**config.mk**
```make
export PLATFORM = asap7
export DESIGN_NAME = micro_datapath
export DESIGN_NICKNAME = d
export VERILOG_FILES = /design/src/rtl/micro_datapath.sv
export SDC_FILE = /design/constraint.sdc
export NUM_CORES = 1
export LEC_CHECK = 0
export ABC_AREA = 1
export CAP_MARGIN = 20
export CORE_ASPECT_RATIO = 1.2
export CORE_MARGIN = 1
export CORE_UTILIZATION = 30
export CORNER = TC
export DETAILED_ROUTE_END_ITERATION = 12
export DONT_BUFFER_PORTS = 1
export SLEW_MARGIN = 15
export SYNTH_ARGS = -nofsm -noshare
export SYNTH_HDL_FRONTEND = slang
export SYNTH_SLANG_ARGS = --single-unit
```
**constraint.sdc**
```tcl
# times in ps, capacitances in fF
create_clock -name sys_clk -period 550 [get_ports sys_clk]
set_input_delay 55 -clock sys_clk [delete_from_list [all_inputs] [get_ports sys_clk]]
set_output_delay 55 -clock sys_clk [all_outputs]
set_load 2 [all_outputs]
```
**src/rtl/micro_datapath.sv**
```systemverilog
`default_nettype none
// ============================================================================
//  Module   : micro_datapath
//  Purpose  : 4-bit accumulator datapath driven by decoded control strobes
//             C0-C12; A/B registers, 4-op ALU, Z/CY flags, OUT register.
//  Revision : 1.0  initial release
// ============================================================================
module micro_datapath (
    input  logic       sys_clk,
    input  logic       sys_rst,
    input  logic       C0,
    input  logic       C1,
    input  logic       C2,
    input  logic       C3,
    input  logic       C4,
    input  logic       C5,
    input  logic       C6,
    input  logic       C7,
    input  logic       C8,
    input  logic       C9,
    input  logic       C10,
    input  logic       C11,
    input  logic       C12,
    input  logic [3:0] data_in,
    output logic       flag,
    output logic [3:0] data_out,
    output logic       out_valid
);

    localparam logic [1:0] c_ALU_ADD = 2'b00;
    localparam logic [1:0] c_ALU_SUB = 2'b01;
    localparam logic [1:0] c_ALU_AND = 2'b10;
    localparam logic [1:0] c_ALU_XOR = 2'b11;

    logic [3:0] r_a;
    logic [3:0] r_b;
    logic [3:0] r_out;
    logic       r_z;
    logic       r_cy;
    logic       r_out_valid;

    logic [1:0] w_alu_sel;
    logic [4:0] w_sum;
    logic [4:0] w_diff;
    logic [3:0] w_alu_res;
    logic       w_alu_cy;
    logic       w_alu_z;
    logic [3:0] w_a_next;
    logic [3:0] w_b_next;
    logic       w_swap_ok;

    assign w_alu_sel = {C4, C3};
    assign w_sum     = {1'b0, r_a} + {1'b0, r_b};
    // Bit 4 of the 5-bit difference is set exactly when A < B (borrow).
    assign w_diff    = {1'b0, r_a} - {1'b0, r_b};

    always_comb begin
        w_alu_res = 4'd0;
        w_alu_cy  = 1'b0;
        case (w_alu_sel)
            c_ALU_ADD: begin
                w_alu_res = w_sum[3:0];
                w_alu_cy  = w_sum[4];
            end
            c_ALU_SUB: begin
                w_alu_res = w_diff[3:0];
                w_alu_cy  = w_diff[4];
            end
            c_ALU_AND: w_alu_res = r_a & r_b;
            c_ALU_XOR: w_alu_res = r_a ^ r_b;
            default: begin
                w_alu_res = 4'd0;
                w_alu_cy  = 1'b0;
            end
        endcase
    end

    assign w_alu_z = (w_alu_res == 4'd0);

    // A swap only reaches B when it also wins the A priority chain.
    assign w_swap_ok = C10 && !(C6 || C0 || C2);

    always_comb begin
        w_a_next = r_a;
        if (C6)
            w_a_next = 4'd0;
        else if (C0)
            w_a_next = data_in;
        else if (C2)
            w_a_next = w_alu_res;
        else if (C10)
            w_a_next = r_b;
        else if (C7)
            w_a_next = r_a + 4'd1;
        else if (C8)
            w_a_next = {r_a[2:0], 1'b0};
        else if (C9)
            w_a_next = {1'b0, r_a[3:1]};
    end

    always_comb begin
        w_b_next = r_b;
        if (C1)
            w_b_next = data_in;
        else if (w_swap_ok)
            w_b_next = r_a;
    end

    always_ff @(posedge sys_clk) begin
        if (sys_rst) begin
            r_a         <= 4'd0;
            r_b         <= 4'd0;
            r_out       <= 4'd0;
            r_z         <= 1'b0;
            r_cy        <= 1'b0;
            r_out_valid <= 1'b0;
        end else begin
            r_a         <= w_a_next;
            r_b         <= w_b_next;
            r_out_valid <= C5;
            if (C5)
                r_out <= r_a;
            if (C12) begin
                r_z  <= w_alu_z;
                r_cy <= w_alu_cy;
            end
        end
    end

    assign flag      = C11 ? r_cy : r_z;
    assign data_out  = r_out;
    assign out_valid = r_out_valid;

endmodule
`default_nettype wire

```
==> metrics.log, run 1 <==
[metrics] run status: finished clean
[metrics] Leakage Power: 16.5 nW
[metrics] setup TNS: 0 ps
[metrics] gate count after technology mapping: 180
[metrics] depth of the worst register-to-register path: 12
[metrics] Max FO, Critical Path: 9
[metrics] total power draw: 92.2 uW
[metrics] Worst Min Path Start: sys_rst
[metrics] share of layout cells above drive strength 1: 27.9%
[metrics] Core Footprint: 68.3 um^2
[metrics] setup violation total in the final timing report: 0
[metrics] RD Place Congestion: 0.537
[metrics] Worst Path Required: 586 ps
[metrics] unrepaired setup endpoints after global routing: no
[metrics] post-synthesis sequential area ratio: 20.5%
[metrics] worst vdd rail ir drop: 0.614 mV
[metrics] number of top-level pins: 25
[metrics] headroom to the max-slew limit: 67.4%
[metrics] FF+latch area: 4.37 um^2
[metrics] cell total after placement: 239
[metrics] half-perimeter wire length after detailed placement: 352 um
[metrics] combined global-route utilization of all metal layers: 4.81%
[metrics] average wire per cell in the routed design: 1.69 um
[metrics] register-to-register setup slack: 165 ps
[metrics] overall die area: 109 um^2
[metrics] post-CTS setup buffers: 0
[metrics] drt total wl: 415 um
[metrics] FF-to-FF Start: r_a[1]
[metrics] final setup skew: 4.00 ps
[metrics] fillers: 324
[metrics] crit path launch type: flip-flop
[metrics] Slew @ Worst Pin: 104 ps
[metrics] overflow left after global routing: 0
[metrics] H-tree depth: 1
[metrics] first-pass GRT wire length: 669 um
[metrics] most common cell after layout, fill and taps aside: INVx1_ASAP7_75t_R
[metrics] synthesis-to-finish area growth: 7.50%
[metrics] FF-to-FF End: r_a[3]
[metrics] number of nets with antenna violations after detailed routing: 0
[metrics] post-route clock period utilization: 70.0%
[metrics] Antenna diodes: 0
[metrics] clock transition at the register clock pins on the worst setup and hold paths after CTS: 31 ps
[metrics] Distinct cells, synth: 35
[metrics] cell with the largest stage delay on the worst path: DFFHQNx1_ASAP7_75t_R
[metrics] TritonCTS clock tree: done
[metrics] cts bufs inserted: 3
[metrics] time the worst path needs with I/O delays and setup: 385 ps
[metrics] Final Hold Vio Count: 0
[metrics] launching instance or port of the critical path: r_a[1]
[metrics] ordered list of cells on the worst path: INVx2 -> FAx1 -> INVx1 -> FAx1 -> INVx1 -> FAx1 -> OR3x1 -> NAND3x2 -> NOR2x2 -> INVx2 -> AOI21x1 -> AOI21x1
[metrics] effective utilization at floorplan: 31.3%
[metrics] die height: 11.2 um
[metrics] worst path arrival time: 421 ps
[metrics] Sink Count: 15
[metrics] vias in the first global route: 1322
[metrics] worst setup path category: reg -> reg
[metrics] Worst Hold Endpoint: r_cy
[metrics] per-instance average area after synthesis: 0.119 um^2
[metrics] later-pin clock latency in the skew report: 45 ps
[metrics] endpoint class of the critical path: flip-flop
[metrics] top library cells by usage in the layout, fill and taps aside: INVx1_ASAP7_75t_R, NAND2x1_ASAP7_75t_R, OA21x2_ASAP7_75t_R
[metrics] total number of vias: 1436
[metrics] Cell Count, Final, Fillers Out: 245
[metrics] total power divided by cell area: 4010 nW/um^2
[metrics] root buffer cell: BUFx2_ASAP7_75t_R
[metrics] number of nets in the final layout: 204
[metrics] hold-critical path depth: 2
[metrics] area of the multi-input gates: 14.6 um^2
[metrics] Worst Hold Class: in -> reg
[metrics] detailed router's first-iteration violation count: 32
[metrics] die extent in x: 9.71 um
[metrics] Net Count, Synth: 204
[metrics] tightest hold margin: 10.7 ps
[metrics] largest net degree at the start of global routing: 11
[metrics] number of synthesized register bits: 15
[metrics] number of warnings printed during yosys synthesis: 1
[metrics] CP peak stage delay: 100 ps
[metrics] via/cell ratio: 5.86
[metrics] Detailed Routing Iterations Pass 1: 3
[metrics] number of maximum-capacitance constraint violations: 0
[metrics] drt drc: 0
[metrics] IO buf count: 0
[metrics] Std-Cell Rows: 33
[metrics] synthesized cell area: 21.4 um^2
[metrics] most numerous cell on the critical path: FAx1_ASAP7_75t_R
[metrics] Peak Freq: 2.60 GHz
[metrics] buffer levels on the longest clock path: 2
[metrics] number of pins with negative max-slew slack in the final report: 0
[logic make-up (layout without fill, tap and decap cells)]
logic type,after synthesis,after routing,share of synthesized area [%]
AO/OA/AOI/OAI,59,59,30.3
AND/OR/NAND/NOR,56,56,28.4
buffers and inverters,39,38,11.4
flip-flops,15,15,20.5
adder cells (fa/ha/maj),6,6,5.39
XOR/XNOR,5,5,4.09
[worst max path at each step]
stage,slack (ps),to,cells after the start
after global routing,149,r_a[3],12
after floorplan,203,r_a[3],12
final,165,r_a[3],12
after global placement,169,r_a[3],12
after CTS,163,r_a[3],12
after detailed placement,161,r_a[3],12
[layout make-up]
| type | count | area share (%) |
|---|---|---|
| Multi-Input combinational cell | 126 | 63.4 |
| Sequential cell | 15 | 19.0 |
| Tap cell | 66 | 8.38 |
| Inverter | 32 | 6.73 |
| Clock buffer | 4 | 1.84 |
| Timing Repair Buffer | 2 | 0.635 |
[cell usage after synthesis]
cell,n,area share [%]
NOR2x2_ASAP7_75t_R,5,3.4
AND3x4_ASAP7_75t_R,1,0.95
NOR2x1_ASAP7_75t_R,15,6.1
OA21x2_ASAP7_75t_R,17,8.1
AO221x1_ASAP7_75t_R,1,0.68
BUFx3_ASAP7_75t_R,1,0.41
OAI21x1_ASAP7_75t_R,10,5.5
AND3x1_ASAP7_75t_R,1,0.41
AO22x1_ASAP7_75t_R,1,0.61
BUFx2_ASAP7_75t_R,1,0.34
AOI21x1_ASAP7_75t_R,11,6.0
INVx2_ASAP7_75t_R,5,1.4
DFFHQNx1_ASAP7_75t_R,15,20
XOR2x1_ASAP7_75t_R,2,1.6
INVx4_ASAP7_75t_R,1,0.41
FAx1_ASAP7_75t_R,5,4.8
NAND3x1_ASAP7_75t_R,4,3.0
BUFx6f_ASAP7_75t_R,5,3.4
OR2x2_ASAP7_75t_R,1,0.41
MAJx2_ASAP7_75t_R,1,0.61
OR4x1_ASAP7_75t_R,1,0.48
XNOR2x1_ASAP7_75t_R,3,2.5
OA211x2_ASAP7_75t_R,4,2.2
AO32x1_ASAP7_75t_R,4,2.2
AO21x1_ASAP7_75t_R,9,3.7
NAND2x1_ASAP7_75t_R,19,7.8
NAND3x2_ASAP7_75t_R,1,1.4
NOR3x1_ASAP7_75t_R,1,0.75
INVx1_ASAP7_75t_R,25,5.1
NAND2x2_ASAP7_75t_R,3,2.0
AND2x2_ASAP7_75t_R,3,1.2
OR3x1_ASAP7_75t_R,1,0.41
INVx3_ASAP7_75t_R,1,0.34
AOI22x1_ASAP7_75t_R,1,0.68
OA22x2_ASAP7_75t_R,1,0.68
[through the flow]
step                      area, um^2  utilization [%]  setup slack, ps
after floorplan                 21.4                -              203
after global placement          22.4             32.8              169
after detailed placement        22.4             32.8              161
after CTS                       22.9             33.5              163
after global routing            23.0             33.6              149
final                           23.0             33.6              165
[critical path, delay by kind of cell (launching register included)]
family                     cells  cell delay, ps
adders and majority gates      3              92
DFF                            1             100
and+or+nand+nor                3              77
buffers and inverters          4              80
AOI/OAI and AO/OA              2              25
[per-layer routing]
layer / up-vias / global-route usage (%) / routed length, um
M3: 67 / 9.60 / 208
M6: 0 / 0 / 0
M5: 0 / 1.65 / 16
M1: 566 / - / -
M2: 786 / 10.7 / 156
M4: 17 / 1.35 / 34
M7: - / 0 / 0
[repair_timing]
action	in CTS	in global routing
hold endpoints to repair	2	1
hold buffers	1	1
gates resized for setup	0	0
[flip-flops by register name (all words and copies together), names as in the netlist]
name       cells
data_out       4
r_b            4
r_a            4
r_cy           1
r_z            1
out_valid      1
[power breakdown]
group	switching [mW]	internal, mW	total (mW)
sequential	0.00317	0.0344	0.0376
combinational	0.0165	0.0131	0.0296
clock	0.0117	0.0132	0.0249
total	0.0314	0.0608	0.0922
(Power assumes the default switching activity.)
==> inputs of run 2 (changes only) <==
- clock period: 550 -> 340 ps (I/O delays scaled with it)
==> run 2 against run 1 <==
Die area did not move. Sequential share of layout area fell by 0.94 points. Routed wire length fell by 0.96%. Count of clock-buffer cells in the layout did not move. Cell count rose by 5.7%. Global-route usage fell by 0.10 points. Core utilization rose by 1.9 points. Via count rose by 4.2%. Combinational power rose by 81%. Sequential cell count did not move. Clock skew fell by 0.57 ps. Highest routed layer unchanged.
==> metrics.log, run 2 (synthesized netlist as in run 1, its figures left out) <==
[metrics] Largest delay share family, worst path: adder cells (was flip-flops)
[metrics] cell total after placement: 249 (was 239)
[metrics] drt total wl: 411 um (was 415 um)
[metrics] effective utilization at floorplan: 31.3% (unchanged)
[metrics] overflow left after global routing: 0 (unchanged)
[metrics] Max FO, Critical Path: 4 (was 9)
[metrics] clock transition at the register clock pins on the worst setup and hold paths after CTS: 29 ps (was 31 ps)
[metrics] Worst Path Required: 372 ps (was 586 ps)
[metrics] combined global-route utilization of all metal layers: 4.71% (was 4.81%)
[metrics] number of nets in the final layout: 218 (was 204)
[metrics] most used routing layer: M2 (unchanged)
[metrics] crit path launch type: flip-flop (unchanged)
[metrics] Std-Cell Rows: 33 (unchanged)
[metrics] worst vdd rail ir drop: 1.22 mV (was 0.614 mV)
[metrics] setup violation total in the final timing report: 0 (unchanged)
[metrics] total power divided by cell area: 6260 nW/um^2 (was 4010 nW/um^2)
[metrics] run status: finished clean (unchanged)
[metrics] half-perimeter wire length after detailed placement: 350 um (was 352 um)
[metrics] final setup skew: 3.43 ps (was 4.00 ps)
[metrics] post-route clock period utilization: 98.7% (was 70.0%)
[metrics] unrepaired setup endpoints after global routing: yes (was no)
[metrics] detailed router's first-iteration violation count: 8 (was 32)
[metrics] number of top-level pins: 25 (unchanged)
[metrics] number of nets with antenna violations after detailed routing: 0 (unchanged)
[metrics] M4 track demand over resource: 1.42% (was 1.35%)
[metrics] average wire per cell in the routed design: 1.59 um (was 1.69 um)
[metrics] IO buf count: 0 (unchanged)
[metrics] post-place instance area: 23.4 um^2 (was 22.4 um^2)
[metrics] headroom to the max-slew limit: 79.0% (was 67.4%)
[metrics] H-tree depth: 1 (unchanged)
[metrics] largest net degree at the start of global routing: 11 (unchanged)
[metrics] M3 usage: 9.34% (was 9.60%)
[metrics] M2 Routed Length: 158 um (was 156 um)
[metrics] later-pin clock latency in the skew report: 44 ps (was 45 ps)
[metrics] cell with the largest stage delay on the worst path: DFFHQNx1_ASAP7_75t_R (unchanged)
[metrics] root buffer cell: BUFx2_ASAP7_75t_R (unchanged)
[metrics] RD Place Congestion: 0.550 (was 0.537)
[metrics] Sink Count: 15 (unchanged)
[metrics] top library cells by usage in the layout, fill and taps aside: INVx1_ASAP7_75t_R, NAND2x1_ASAP7_75t_R, OA21x2_ASAP7_75t_R (unchanged)
[metrics] time the worst path needs with I/O delays and setup: 336 ps (was 385 ps)
[metrics] most numerous cell on the critical path: FAx1_ASAP7_75t_R (unchanged)
[metrics] drt drc: 0 (unchanged)
[metrics] post-CTS setup buffers: 0 (unchanged)
[metrics] first-pass GRT wire length: 649 um (was 669 um)
[metrics] number of maximum-capacitance constraint violations: 0 (unchanged)
[metrics] share of layout cells above drive strength 1: 34.2% (was 27.9%)
[metrics] total M4 wirelength after detailed routing: 35 um (was 34 um)
[metrics] Worst Hold Class: in -> reg (unchanged)
[metrics] via/cell ratio: 5.78 (was 5.86)
[metrics] most common cell after layout, fill and taps aside: INVx1_ASAP7_75t_R (unchanged)
[metrics] post-cts repair resize count: 0 (unchanged)
[metrics] ordered list of cells on the worst path: INVx2 -> FAx1 -> INVx1 -> FAx1 -> INVx1 -> FAx1 -> OR3x1 -> NAND3x2 -> NOR2x2 -> INVx2 -> AOI21x1 -> AOI21x1 (unchanged)
[metrics] buffer levels on the longest clock path: 2 (unchanged)
[metrics] fillers: 341 (was 324)
[metrics] die height: 11.2 um (unchanged)
[metrics] worst setup path category: reg -> reg (unchanged)
[metrics] combined buffer and inverter count along the critical path: 4 (unchanged)
[metrics] Leakage Power: 18.7 nW (was 16.5 nW)
[metrics] total number of vias: 1497 (was 1436)
[metrics] vias in the first global route: 1336 (was 1322)
[metrics] Antenna diodes: 0 (unchanged)
[metrics] Cell Count, Final, Fillers Out: 259 (was 245)
[metrics] Peak Freq: 2.98 GHz (was 2.60 GHz)
[metrics] die extent in x: 9.71 um (unchanged)
[metrics] overall die area: 109 um^2 (unchanged)
[metrics] Detail Route M3 WL: 200 um (was 208 um)
[metrics] synthesis-to-finish area growth: 13.4% (was 7.50%)
[metrics] fin area: 24.2 um^2 (was 23.0 um^2)
[metrics] number of pins with negative max-slew slack in the final report: 0 (unchanged)
[metrics] M2 global-route usage: 10.5% (was 10.7%)
[metrics] CP peak stage delay: 74 ps (was 100 ps)
[metrics] Final Hold Vio Count: 0 (unchanged)
[metrics] Core Footprint: 68.3 um^2 (unchanged)
[metrics] endpoint class of the critical path: flip-flop (unchanged)
[metrics] worst path arrival time: 368 ps (was 421 ps)
[metrics] Detailed Routing Iterations Pass 1: 4 (was 3)
[metrics] cts bufs inserted: 3 (unchanged)
[metrics] TritonCTS clock tree: done (unchanged)
[metrics] Slew @ Worst Pin: 67.1 ps (was 104 ps)
-- run 2: changes by cell type in the layout (fill, tap and decap cells not counted), sizes merged --
cell  change
BUF      +14
-- run 2: power breakdown --
| group | switching (mW) | leakage (nW) | internal, mW | total (mW) |
|---|---|---|---|---|
| sequential | 0.00306 | 3.43 | 0.0557 | 0.0588 |
| clock | 0.0179 | 0.512 | 0.0214 | 0.0393 |
| combinational | 0.0294 | 14.8 | 0.0243 | 0.0536 |
-- run 2: per-layer routing --
metal | up-vias | share of wire [%]
M7 | - | 0
M6 | 0 | 0
M5 | 0 | 4.1
M4 | 15 | 8.5
M3 | 67 | 49
M2 | 819 | 38
M1 | 596 | -
-- run 2: per-stage QoR --
stage / setup TNS (ps) / utilization, % / hold slack, ps / total power, mW / setup slack, ps
4_1_cts: 0 / 35.4 / 0.577 / 0.152 / 1.65
2_1_floorplan: 0 / - / 30.5 / 0.110 / 0.121
6_report: 0 / 35.5 / 4.58 / 0.152 / 4.35
5_1_grt: -7.98 / 35.5 / 3.76 / 0.157 / -7.98
3_5_place_dp: 0 / 34.2 / 31.0 / 0.113 / 1.40
3_3_place_gp: 0 / 34.2 / 30.9 / 0.113 / 6.20
-- run 2: area by class of cell --
type / instances / area [um^2] / share of cell area [%]
clock buffer: 4 / 0.423 / 1.74
multi-input combinational: 126 / 14.6 / 60.1
sequential: 15 / 4.39 / 18.1
timing repair buffer: 16 / 1.37 / 5.65
tap: 66 / 1.92 / 7.94
inverter: 32 / 1.57 / 6.49
-- run 2: worst register-to-register path, stage by stage (launching register included) --
cell and delay, ps:
DFFHQNx1_ASAP7_75t_R 74, INVx2_ASAP7_75t_R 19, FAx1_ASAP7_75t_R 26, INVx1_ASAP7_75t_R 17, FAx1_ASAP7_75t_R 22, INVx1_ASAP7_75t_R 17, FAx1_ASAP7_75t_R 40, OR3x1_ASAP7_75t_R 41
NAND3x2_ASAP7_75t_R 19, NOR2x2_ASAP7_75t_R 15, INVx2_ASAP7_75t_R 9, AOI21x1_ASAP7_75t_R 10, AOI21x1_ASAP7_75t_R 14
-- run 2: what timing repair did --
action | 4_1_cts | 5_1_grt
endpoints found under the setup margin | 0 | 1
hold buffers | 5 | 1
hold endpoints to repair | 3 | 1
-- run 2: final timing paths --
path,endpoint,cells past startpoint,start,slack (ps)
worst max-delay path,r_a[3],12,r_b[1],4
worst min-delay path,r_z,3,C12,5
worst max register to register,r_a[3],12,r_b[1],4
worst min register to register,r_z,2,r_z,68
==> inputs of run 3 (changes only) <==
- CORE_MARGIN: 1 -> 0.5
==> run 3 against run 2 <==
Via count did not move. Sequential cell count did not move. Count of clock-buffer cells in the layout did not move. Highest routed layer unchanged.
==> metrics.log, run 3 (synthesized netlist as in run 1, its figures left out) <==
[metrics] clock transition at the register clock pins on the worst setup and hold paths after CTS: 30 ps (was 29 ps)
[metrics] register-to-register setup slack: 4 ps (about the same)
[metrics] Sink Count: 15 (unchanged)
[metrics] most common cell after layout, fill and taps aside: INVx1_ASAP7_75t_R (unchanged)
[metrics] fillers: 356 (was 341)
[metrics] Core Footprint: 69.9 um^2 (was 68.3 um^2)
[metrics] Reg power frac: 38.2% (was 38.8%)
[metrics] detailed router's first-iteration violation count: 9 (was 8)
[metrics] FF-to-FF End: r_a[3] (unchanged)
[metrics] vias in the first global route: 1406 (was 1336)
[metrics] number of nets in the final layout: 220 (was 218)
[metrics] end-of-flow core utilization: 35.1% (was 35.5%)
[metrics] total number of vias: 1497 (unchanged)
[metrics] worst setup path category: reg -> reg (unchanged)
[metrics] most numerous cell on the critical path: AOI21x1_ASAP7_75t_R (was FAx1_ASAP7_75t_R)
[metrics] Worst Path Required: 372 ps (about the same)
[metrics] TritonCTS clock tree: done (unchanged)
[metrics] Worst Hold Class: in -> reg (unchanged)
[metrics] die height: 10.2 um (was 11.2 um)
[metrics] Std-Cell Rows: 34 (was 33)
[metrics] root buffer cell: BUFx2_ASAP7_75t_R (unchanged)
[metrics] hold-critical path depth: 3 (unchanged)
[metrics] switching part of the total: 33.1% (was 33.2%)
[metrics] number of top-level pins: 25 (unchanged)
[metrics] drt total wl: 395 um (was 411 um)
[metrics] number of maximum-capacitance constraint violations: 0 (unchanged)
[metrics] area of the multi-input gates: 14.6 um^2 (unchanged)
[metrics] launching instance or port of the critical path: r_b[1] (unchanged)
[metrics] H-tree depth: 1 (unchanged)
[metrics] CP peak stage delay: 69 ps (was 74 ps)
[metrics] top library cells by usage in the layout, fill and taps aside: INVx1_ASAP7_75t_R, NAND2x1_ASAP7_75t_R, OA21x2_ASAP7_75t_R (unchanged)
[metrics] Leakage Power: 19.4 nW (was 18.7 nW)
[metrics] combined global-route utilization of all metal layers: 5.75% (was 4.71%)
[metrics] unrepaired setup endpoints after global routing: yes (unchanged)
[metrics] final setup skew: 3.43 ps (about the same)
[metrics] half-perimeter wire length after detailed placement: 332 um (was 350 um)
[metrics] Antenna diodes: 0 (unchanged)
[metrics] number of nets with antenna violations after detailed routing: 0 (unchanged)
[metrics] IO buf count: 0 (unchanged)
[metrics] die extent in x: 8.71 um (was 9.71 um)
[metrics] Cell Count, Final, Fillers Out: 263 (was 259)
[metrics] cell total after placement: 252 (was 249)
[metrics] largest net degree at the start of global routing: 11 (unchanged)
[metrics] clock network fraction of design power: 25.9% (about the same)
[metrics] part of the total power dissipated in combinational logic: 35.9% (was 35.4%)
[metrics] overflow left after global routing: 0 (unchanged)
[metrics] average wire per cell in the routed design: 1.50 um (was 1.59 um)
[metrics] later-pin clock latency in the skew report: 44 ps (about the same)
[metrics] post-route clock period utilization: 98.9% (was 98.7%)
[metrics] Slew @ Worst Pin: 66.1 ps (was 67.1 ps)
[metrics] crit path launch type: flip-flop (unchanged)
[metrics] cell with the largest stage delay on the worst path: DFFHQNx1_ASAP7_75t_R (unchanged)
[metrics] run status: finished clean (unchanged)
[metrics] effective utilization at floorplan: 30.6% (was 31.3%)
[metrics] endpoint class of the critical path: flip-flop (unchanged)
[metrics] FF+latch area: 4.39 um^2 (unchanged)
[metrics] synthesis-to-finish area growth: 14.9% (was 13.4%)
[metrics] buffer levels on the longest clock path: 2 (unchanged)
[metrics] net switching power of the design: 50.4 uW (was 50.3 uW)
[metrics] overall die area: 89.2 um^2 (was 109 um^2)
[metrics] drt drc: 0 (unchanged)
[metrics] worst path arrival time: 368 ps (about the same)
[metrics] FF-to-FF Start: r_b[1] (unchanged)
[metrics] time the worst path needs with I/O delays and setup: 336 ps (about the same)
[metrics] cts bufs inserted: 3 (unchanged)
[metrics] share of layout cells above drive strength 1: 34.9% (was 34.2%)
[metrics] Detailed Routing Iterations Pass 1: 2 (was 4)
[metrics] Max FO, Critical Path: 3 (was 4)
[metrics] headroom to the max-slew limit: 79.3% (was 79.0%)
[metrics] Worst Hold Endpoint: r_z (unchanged)
[metrics] setup violation total in the final timing report: 0 (unchanged)
[metrics] total power divided by cell area: 6200 nW/um^2 (was 6260 nW/um^2)
[metrics] depth of the worst register-to-register path: 13 (was 12)
[metrics] ordered list of cells on the worst path: BUFx6f -> XNOR2x1 -> INVx1 -> NOR2x1 -> AO21x1 -> MAJx2 -> FAx1 -> OR2x2 -> NAND3x2 -> NOR2x2 -> INVx2 -> AOI21x1 -> AOI21x1 (was INVx2 -> FAx1 -> INVx1 -> FAx1 -> INVx1 -> FAx1 -> OR3x1 -> NAND3x2 -> NOR2x2 -> INVx2 -> AOI21x1 -> AOI21x1)
[metrics] worst vdd rail ir drop: 1.73 mV (was 1.22 mV)
[metrics] via/cell ratio: 5.69 (was 5.78)
[metrics] first-pass GRT wire length: 647 um (was 649 um)
[metrics] Worst Min Path Start: C12 (unchanged)
[metrics] number of pins with negative max-slew slack in the final report: 0 (unchanged)
[metrics] RD Place Congestion: 0.552 (was 0.550)
[metrics] internal power component: 102 uW (was 101 uW)
[metrics] Peak Freq: 2.97 GHz (was 2.98 GHz)
[metrics] Final Hold Vio Count: 0 (unchanged)
[metrics] setup TNS: 0 ps (unchanged)
==> run 3: changes by cell type in the layout (fill, tap and decap cells not counted) <==
| cell | previous run | this run |
|---|---|---|
| BUFx3_ASAP7_75t_R | 9 | 12 |
| BUFx2_ASAP7_75t_R | 9 | 7 |
| BUFx6f_ASAP7_75t_R | 1 | 2 |
==> run 3: power by group through the flow <==
stage	clock network (mW)	logic [mW]	registers, mW
final	0.0394	0.0548	0.0582
after global placement	0	0.0527	0.0607
after detailed placement	0	0.0528	0.0607
after floorplan	0	0.0490	0.0609
after global routing	0.0419	0.0575	0.0584
after CTS	0.0399	0.0540	0.0585
==> run 3: repair_timing <==
item / in CTS / in global routing
hold endpoints to repair: 3 / 0
setup buffers: 0 / 3
resized for setup: 0 / 0
hold buffers: 4 / 0
endpoints found under the setup margin: 0 / 1
==> run 3: per-layer routing <==
metal  vias to the layer above  global-route usage [%]  wire length [um]  share of wire [%]
M6                           0                       0                 0                  0
M2                         809                    13.2               155                 39
M3                          76                    12.2               197                 50
M5                           0                   0.941                10                2.5
M7                           -                       0                 0                  0
M4                          14                    1.20                32                8.1
M1                         598                       -                 -                  -
==> run 3: final cells by class <==
class | instances | share of cell area [%]
multi-input combinational | 126 | 59.3
sequential | 15 | 17.9
tap | 68 | 8.07
timing repair buffer | 18 | 6.65
inverter | 32 | 6.41
clock buffer | 4 | 1.72
==> run 3: how the worst max path moves through the flow <==
stage,endpoint,slack [ps],cells past startpoint
4_1_cts,r_a[3],4,12
3_5_place_dp,r_a[3],4,12
6_report,r_a[3],4,13
5_1_grt,r_a[3],-8,12
3_3_place_gp,r_a[3],6,13
2_1_floorplan,r_a[3],0.1,13
==> run 3: critical path: cells and delay by family (launching register included) <==
kind / cells / cell delay, ps
AO/OA/AOI/OAI: 3 / 46
XOR/XNOR: 1 / 18
adder cells (fa/ha/maj): 2 / 66
buffers and inverters: 3 / 49
flip-flops: 1 / 69
AND/OR/NAND/NOR: 4 / 73
==> run 3: through the flow <==
step,instance area [um^2],total power [mW],hold WS (ps),worst slack [ps]
global placement,23.5,0.113,30.8,6.08
global route,24.6,0.158,3.57,-8.23
floorplan,21.4,0.110,30.5,0.121
CTS,24.2,0.152,4.61,4.03
finish,24.6,0.152,4.91,3.82
detailed placement,23.5,0.113,30.9,3.73
